File: src/rtl/led_pattern_gen.sv
`default_nettype none
// ============================================================================
// Module      : led_pattern_gen
// Description : Colour/animation source for the 8-LED serial string driver.
//               The host loads per-LED colour+mode words into shadow registers.
//               A commit strobe copies all eight to the active set in one edge.
//               A ms timebase animates blink and triangle-fade pulse. A global
//               brightness gain is applied, and one shared 8x8 multiplier set
//               sweeps the eight LEDs, one per cycle, into the GRB output words.
//
// Ports       : clk         master clock
//               reset       asynchronous, active-low reset
//               cfg_we      shadow write strobe
//               cfg_addr    LED index (0-7 valid, 8-15 ignored)
//               cfg_data    [23:0] GRB colour, [25:24] mode, [31:26] ignored
//                           (mode: 0 off, 1 solid, 2 blink, 3 pulse)
//               commit      single-cycle shadow->active copy strobe
//               brightness  global gain, 0 = dark, 255 = full
//               led1..led8  scaled GRB words to the serializer
//               busy        high while an update sweep is in flight
//
// Build macro : LED_GAMMA_EN - when defined, every scaled channel s is further
//               mapped to (s*(s+1))>>8. This adds one pipeline stage, so each
//               ledN lands one cycle later and busy lasts 9 cycles per sweep.
//
// Revision    : 1.0 - initial release
// ============================================================================
module led_pattern_gen #(
    parameter int CLK_PER_MS   = 100000,
    parameter int BLINK_MS     = 250,
    parameter int FADE_STEP_MS = 4
) (
    input  logic        clk,
    input  logic        reset,
    input  logic        cfg_we,
    input  logic [3:0]  cfg_addr,
    input  logic [31:0] cfg_data,
    input  logic        commit,
    input  logic [7:0]  brightness,
    output logic [23:0] led1,
    output logic [23:0] led2,
    output logic [23:0] led3,
    output logic [23:0] led4,
    output logic [23:0] led5,
    output logic [23:0] led6,
    output logic [23:0] led7,
    output logic [23:0] led8,
    output logic        busy
);

    localparam int c_NUM_LED = 8;
    localparam int c_PRE_W   = (CLK_PER_MS   > 1) ? $clog2(CLK_PER_MS)   : 1;
    localparam int c_BLINK_W = (BLINK_MS     > 1) ? $clog2(BLINK_MS)     : 1;
    localparam int c_FADE_W  = (FADE_STEP_MS > 1) ? $clog2(FADE_STEP_MS) : 1;

    localparam logic [c_PRE_W-1:0]   c_PRE_LAST   = c_PRE_W'(CLK_PER_MS - 1);
    localparam logic [c_BLINK_W-1:0] c_BLINK_LAST = c_BLINK_W'(BLINK_MS - 1);
    localparam logic [c_FADE_W-1:0]  c_FADE_LAST  = c_FADE_W'(FADE_STEP_MS - 1);

    localparam logic [1:0] c_MODE_OFF   = 2'd0;
    localparam logic [1:0] c_MODE_SOLID = 2'd1;
    localparam logic [1:0] c_MODE_BLINK = 2'd2;
    localparam logic [1:0] c_MODE_PULSE = 2'd3;

    localparam logic [0:0] c_ST_IDLE = 1'b0;
    localparam logic [0:0] c_ST_RUN  = 1'b1;

    // (c * (g + 1)) >> 8 : maps g = 255 to identity and g = 0 to zero.
    function automatic logic [7:0] f_scale(input logic [7:0] c, input logic [7:0] g);
        logic [16:0] p;
        p = {9'd0, c} * ({9'd0, g} + 17'd1);
        return 8'(p >> 8);
    endfunction

    // ------------------------------------------------------------------------
    // Configuration storage
    // ------------------------------------------------------------------------
    logic [25:0] r_shadow [c_NUM_LED];
    logic [25:0] r_active [c_NUM_LED];
    logic        w_unused_cfg;

    assign w_unused_cfg = ^cfg_data[31:26];

    // Commit reads the pre-edge shadow, so a write in the commit cycle only
    // reaches the shadow copy.
    always_ff @(posedge clk or negedge reset) begin
        if (!reset) begin
            for (int i = 0; i < c_NUM_LED; i++) begin
                r_shadow[i] <= '0;
                r_active[i] <= '0;
            end
        end else begin
            if (cfg_we && !cfg_addr[3]) begin
                r_shadow[cfg_addr[2:0]] <= cfg_data[25:0];
            end
            if (commit) begin
                for (int i = 0; i < c_NUM_LED; i++) begin
                    r_active[i] <= r_shadow[i];
                end
            end
        end
    end

    // ------------------------------------------------------------------------
    // Timebase: ms prescaler, blink phase, pulse level
    // ------------------------------------------------------------------------
    logic [c_PRE_W-1:0]   r_pre_cnt;
    logic [c_BLINK_W-1:0] r_blink_cnt;
    logic [c_FADE_W-1:0]  r_fade_cnt;
    logic                 r_blink_phase;
    logic [7:0]           r_level;
    logic                 r_dir_up;
    logic                 w_ms_tick;
    logic                 w_blink_wrap;
    logic                 w_fade_wrap;

    assign w_ms_tick    = (r_pre_cnt == c_PRE_LAST);
    assign w_blink_wrap = w_ms_tick && (r_blink_cnt == c_BLINK_LAST);
    assign w_fade_wrap  = w_ms_tick && (r_fade_cnt == c_FADE_LAST);

    always_ff @(posedge clk or negedge reset) begin
        if (!reset) begin
            r_pre_cnt     <= '0;
            r_blink_cnt   <= '0;
            r_fade_cnt    <= '0;
            r_blink_phase <= 1'b0;
            r_level       <= 8'd0;
            r_dir_up      <= 1'b1;
        end else begin
            r_pre_cnt <= w_ms_tick ? '0 : r_pre_cnt + 1'b1;

            if (w_ms_tick) begin
                r_blink_cnt <= w_blink_wrap ? '0 : r_blink_cnt + 1'b1;
                r_fade_cnt  <= w_fade_wrap  ? '0 : r_fade_cnt + 1'b1;
            end

            if (w_blink_wrap) begin
                r_blink_phase <= ~r_blink_phase;
            end

            // Triangle: the end points 255 and 0 are each visited once per
            // turn; the reversing step moves straight to the neighbour.
            if (w_fade_wrap) begin
                if (r_dir_up) begin
                    if (r_level == 8'd255) begin
                        r_level  <= 8'd254;
                        r_dir_up <= 1'b0;
                    end else begin
                        r_level <= r_level + 8'd1;
                    end
                end else begin
                    if (r_level == 8'd0) begin
                        r_level  <= 8'd1;
                        r_dir_up <= 1'b1;
                    end else begin
                        r_level <= r_level - 8'd1;
                    end
                end
            end
        end
    end

    // ------------------------------------------------------------------------
    // Sweep controller
    // ------------------------------------------------------------------------
    logic [0:0] r_state;
    logic [0:0] w_state_nxt;
    logic [2:0] r_idx;
    logic [2:0] w_idx_nxt;
    logic       r_pend;
    logic       w_pend_nxt;
    logic       w_start;
    logic       w_proc;

    assign w_start = w_ms_tick | commit;

    always_ff @(posedge clk or negedge reset) begin
        if (!reset) begin
            r_state <= c_ST_IDLE;
            r_idx   <= 3'd0;
            r_pend  <= 1'b0;
        end else begin
            r_state <= w_state_nxt;
            r_idx   <= w_idx_nxt;
            r_pend  <= w_pend_nxt;
        end
    end

    // Starts that arrive mid-sweep collapse into a single pending flag; the
    // follow-up sweep begins immediately after index 7 with no idle gap.
    always_comb begin
        w_state_nxt = r_state;
        w_idx_nxt   = r_idx;
        w_pend_nxt  = r_pend;
        case (r_state)
            c_ST_IDLE: begin
                if (w_start) begin
                    w_state_nxt = c_ST_RUN;
                    w_idx_nxt   = 3'd0;
                    w_pend_nxt  = 1'b0;
                end
            end
            c_ST_RUN: begin
                if (r_idx == 3'd7) begin
                    w_idx_nxt  = 3'd0;
                    w_pend_nxt = 1'b0;
                    if (!(r_pend || w_start)) begin
                        w_state_nxt = c_ST_IDLE;
                    end
                end else begin
                    w_idx_nxt  = r_idx + 3'd1;
                    w_pend_nxt = r_pend | w_start;
                end
            end
            default: begin
                w_state_nxt = c_ST_IDLE;
                w_idx_nxt   = 3'd0;
                w_pend_nxt  = 1'b0;
            end
        endcase
    end

    always_comb begin
        w_proc = (r_state == c_ST_RUN);
    end

    // ------------------------------------------------------------------------
    // Shared gain / channel scaling datapath for the LED at r_idx
    // ------------------------------------------------------------------------
    logic [25:0] w_act;
    logic [7:0]  w_gain;
    logic [23:0] w_scaled;

    assign w_act = r_active[r_idx];

    always_comb begin
        w_gain = 8'd0;
        case (w_act[25:24])
            c_MODE_OFF:   w_gain = 8'd0;
            c_MODE_SOLID: w_gain = brightness;
            c_MODE_BLINK: w_gain = r_blink_phase ? brightness : 8'd0;
            // (brightness * (level + 1)) >> 8
            c_MODE_PULSE: w_gain = f_scale(brightness, r_level);
            default:      w_gain = 8'd0;
        endcase
    end

    always_comb begin
        w_scaled = {f_scale(w_act[23:16], w_gain),
                    f_scale(w_act[15:8],  w_gain),
                    f_scale(w_act[7:0],   w_gain)};
    end

    logic [23:0] r_led [c_NUM_LED];

`ifdef LED_GAMMA_EN
    logic        r_pipe_vld;
    logic [2:0]  r_pipe_idx;
    logic [23:0] r_pipe_rgb;

    // Gamma 2.0 is (s*(s+1))>>8, i.e. the same scaling with g = s.
    always_ff @(posedge clk or negedge reset) begin
        if (!reset) begin
            r_pipe_vld <= 1'b0;
            r_pipe_idx <= 3'd0;
            r_pipe_rgb <= 24'd0;
            for (int i = 0; i < c_NUM_LED; i++) begin
                r_led[i] <= 24'd0;
            end
        end else begin
            r_pipe_vld <= w_proc;
            r_pipe_idx <= r_idx;
            r_pipe_rgb <= w_scaled;
            if (r_pipe_vld) begin
                r_led[r_pipe_idx] <= {f_scale(r_pipe_rgb[23:16], r_pipe_rgb[23:16]),
                                      f_scale(r_pipe_rgb[15:8],  r_pipe_rgb[15:8]),
                                      f_scale(r_pipe_rgb[7:0],   r_pipe_rgb[7:0])};
            end
        end
    end

    assign busy = w_proc | r_pipe_vld;
`else
    always_ff @(posedge clk or negedge reset) begin
        if (!reset) begin
            for (int i = 0; i < c_NUM_LED; i++) begin
                r_led[i] <= 24'd0;
            end
        end else if (w_proc) begin
            r_led[r_idx] <= w_scaled;
        end
    end

    assign busy = w_proc;
`endif

    assign led1 = r_led[0];
    assign led2 = r_led[1];
    assign led3 = r_led[2];
    assign led4 = r_led[3];
    assign led5 = r_led[4];
    assign led6 = r_led[5];
    assign led7 = r_led[6];
    assign led8 = r_led[7];

endmodule
`default_nettype wire

File: config.mk
export PLATFORM = asap7
export DESIGN_NAME = led_pattern_gen
export DESIGN_NICKNAME = d
export VERILOG_FILES = /design/src/rtl/led_pattern_gen.sv
export SDC_FILE = /design/constraint.sdc
export NUM_CORES = 2
export LEC_CHECK = 0
export BUFFER_PORTS_ARGS = -buffer_cell BUFx2_ASAP7_75t_R
export CORE_UTILIZATION = 55
export CORNER = TC
export CTS_CLUSTER_SIZE = 12
export DETAILED_ROUTE_END_ITERATION = 6
export PLACE_DENSITY = 0.84
export SLEW_MARGIN = 20
export SYNTH_ARGS = -nofsm -noshare
export SYNTH_HDL_FRONTEND = slang
export SYNTH_SLANG_ARGS = --single-unit
File: constraint.sdc
# times in ps, capacitances in fF
create_clock -name clk -period 3120 [get_ports clk]
set_input_delay 156 -clock clk [delete_from_list [all_inputs] [get_ports clk]]
set_output_delay 156 -clock clk [all_outputs]
set_load 1 [all_outputs]
==> qor.yml <==
hold_class: "flop to flop"
numCtsBuffers: 60
drt_iter0_drc: 991
slew_headroom_pct: 13.46
drive_gt1_share_pct: 29.43
post-route-period-util_pct: 60.80
syn_area_sq_um: 584.9
worstMarginPinSlew_ps: 276.9
fillers: 5052
cts_root_buffer: "BUFx8"
route.detailed.drc: 0
yosysTopAreaCellShare_pct: 42.13
clock-sinks: 650
syn_to_final_growth_pct: 10.44
cts_hold_buf: 0
grtUsagem4_pct: 2.535
fmax_ghz: 0.5271
grt_pass1_wl_um: 18420
synth_ff_type: "DFFASRHQNx1"
synth_seq_cells: 650
io-pin-count: 241
wl_m4_um: 1718
ys_seq_area_share_pct: 42.13
start_kind: "flop"
multiInputGateArea_sq_um: 296.7
rsz0062_at_grt: "no"
insertion_delay_ps: 117
crit_type: "flop to flop"
grtUsagem3_pct: 24.24
io_buffers: 234
overflow: 0
gr-usage-all-layers_pct: 11.60
synthArstFlopShare_pct: 100.0
end_kind: "flop"
num_vias: 39390
floorplan.initialDensity_pct: 55.44
dp_cells: 5158
fp.dieW_um: 34.61
drv_cap: 0
yosys.cell_count.top_type: "DFFASRHQNx1"
die_h_um: 34.61
tns_ps: 0
clock_skew_ps: 22.20
synth_top_cell_by_area: "DFFASRHQNx1"
synthCells: 4205
grt_max_degree: 159
dieArea_sq_mm: 0.001198
wl_per_cell_um: 2.238
final_cells: 5231
cts_buffer_depth: 3
path_common_cell: "FAx1"
ys_types: 50
hpwl_um: 7893
layout_min_cycle_time_ps: 1897
gr-max-usage-layer: "M2"
antenna_cells: 0
ys_top_cells_by_area: "DFFASRHQNx1 (42%), NAND2x1 (6.1%), AND2x2 (6.1%)"
setup_viol_count_final: 0
vias_per_cell: 7.530
clk_pin_slew_ps: 14
m2_length_um: 3815
final_core_util_pct: 61.23
drt_pass1_iterations: 6
ys_top_cells_by_count: "DFFASRHQNx1 (650), INVx1 (504), NAND2x1 (409), AND2x2 (407), AO21x1 (305)"
coreArea_sq_mm: 0.001055
syn_avg_cell_area_sq_um: 0.1391
grtUsagem2_pct: 28.14
cts_setup_buffers: 0
slew_viol_final: 0
synth_warnings: 1
rows: 120
routabilityCongestion: 0.5851
grt_pass1_vias: 35420
ant_nets: 0
hold_violations: 0
worst_ep_required_time_ps: 3195
slowest_stage: "FAx1"
wl_um: 11710
cts_resized: 0
cp_slowest_stage_delay_ps: 152
cp.arrival_ps: 1972
register_area_sq_um: 246.4
cts_tree: "built"
wl_m3_um: 5884
outcome: "finished, final reports clean"
crit_path_max_fanout: 23
h-tree-depth: 2
nNetsFinal: 5099
hold_slack_ps: 57.69
==> sequential cells by signal (all words and copies together), names as in the netlist, 24 cells and up <==
| name | count |
|---|---|
| led8 | 24 |
| led2 | 24 |
| led1 | 24 |
| r_shadow | 208 |
| r_active | 208 |
| led6 | 24 |
| led7 | 24 |
| led5 | 24 |
| led3 | 24 |
| led4 | 24 |
==> layout make-up <==
cell class,instances,area share [%]
Tap cell,301,1.359
Clock buffer,61,2.894
Clock inverter,4,0.2438
Sequential cell,650,38.15
Multi-Input combinational cell,2788,45.93
Timing Repair Buffer,273,3.607
Inverter,504,3.422
Tie cell,650,4.402
==> through the flow <==
stage	area, sq um	worst slack, ps
floorplan	613.2	1561
global placement	622.7	1276
finish	645.9	1223
global route	645.9	1151
detailed placement	623.6	1266
CTS	643.8	1236
==> kinds of logic (layout without fill, tap and decap cells) <==
family / after synthesis / after routing / synth area share [%]
buf+inv: 766 / 842 / 7.140
xor+xnor: 146 / 146 / 4.011
other cells: 1 / 650 / 0.007479
fa+ha+maj: 163 / 163 / 5.203
flops: 650 / 650 / 42.13
compound gates: 1017 / 1017 / 19.09
simple gates: 1462 / 1462 / 22.42
==> metal layers <==
| metal | up-vias | part of all wire (%) |
|---|---|---|
| M2 | 22050 | 33 |
| M6 | 0 | 0.026 |
| M7 | - | 0 |
| M5 | 4 | 2.5 |
| M4 | 240 | 15 |
| M3 | 2930 | 50 |
| M1 | 14170 | - |
==> final timing paths <==
| path | depth (start not counted) | slack (ps) | start | to |
|---|---|---|---|---|
| setup reg to reg | 35 | 1223 | r_level[0]$_DFFE_PN0P_ | led1[14]$_DFFE_PN0P_ |
| hold / removal | 1 | 58 | r_active[51]$_DFFE_PN0P_ | r_active[51]$_DFFE_PN0P_ |
| setup / recovery | 35 | 1223 | r_level[0]$_DFFE_PN0P_ | led1[14]$_DFFE_PN0P_ |
| max in group asynchronous | 5 | 2649 | reset | led1[16]$_DFFE_PN0P_ |
| min in group asynchronous | 2 | 69 | reset | r_active[99]$_DFFE_PN0P_ |
| hold reg to reg | 1 | 58 | r_active[51]$_DFFE_PN0P_ | r_active[51]$_DFFE_PN0P_ |
==> layout by cell type, fill, tap and decap left out, types with 19 or more instances in the layout <==
cell / synthesis / layout
OR3x1: 108 / 108
INVx1: 504 / 502
BUFx3: 9 / 23
AND3x1: 144 / 144
OA211x2: 124 / 124
MAJx2: 39 / 39
AOI21x1: 164 / 164
OR4x1: 25 / 25
DFFASRHQNx1: 650 / 650
AO21x1: 305 / 305
AND4x1: 27 / 27
NAND2x1: 409 / 409
FAx1: 124 / 124
BUFx2: 246 / 232
TIEHIx1: 1 / 650
AO32x1: 19 / 19
OR2x2: 63 / 63
OA21x2: 285 / 285
AND2x2: 407 / 407
BUFx16f: 0 / 57
XNOR2x2: 98 / 98
NOR2x1: 237 / 237
XOR2x2: 45 / 45
==> worst max-delay path: cells and delay by family, from the launching register on <==
family	cells	cell delay (ps)
AND/OR/NAND/NOR	13	637
adder cells (fa/ha/maj)	8	546
AO/OA/AOI/OAI	5	208
XOR/XNOR	3	200
flip-flops	1	128
buffers and inverters	6	113
Power is not shown: default switching activity piles up to over one toggle a cycle in this logic, so the estimate is an artifact.
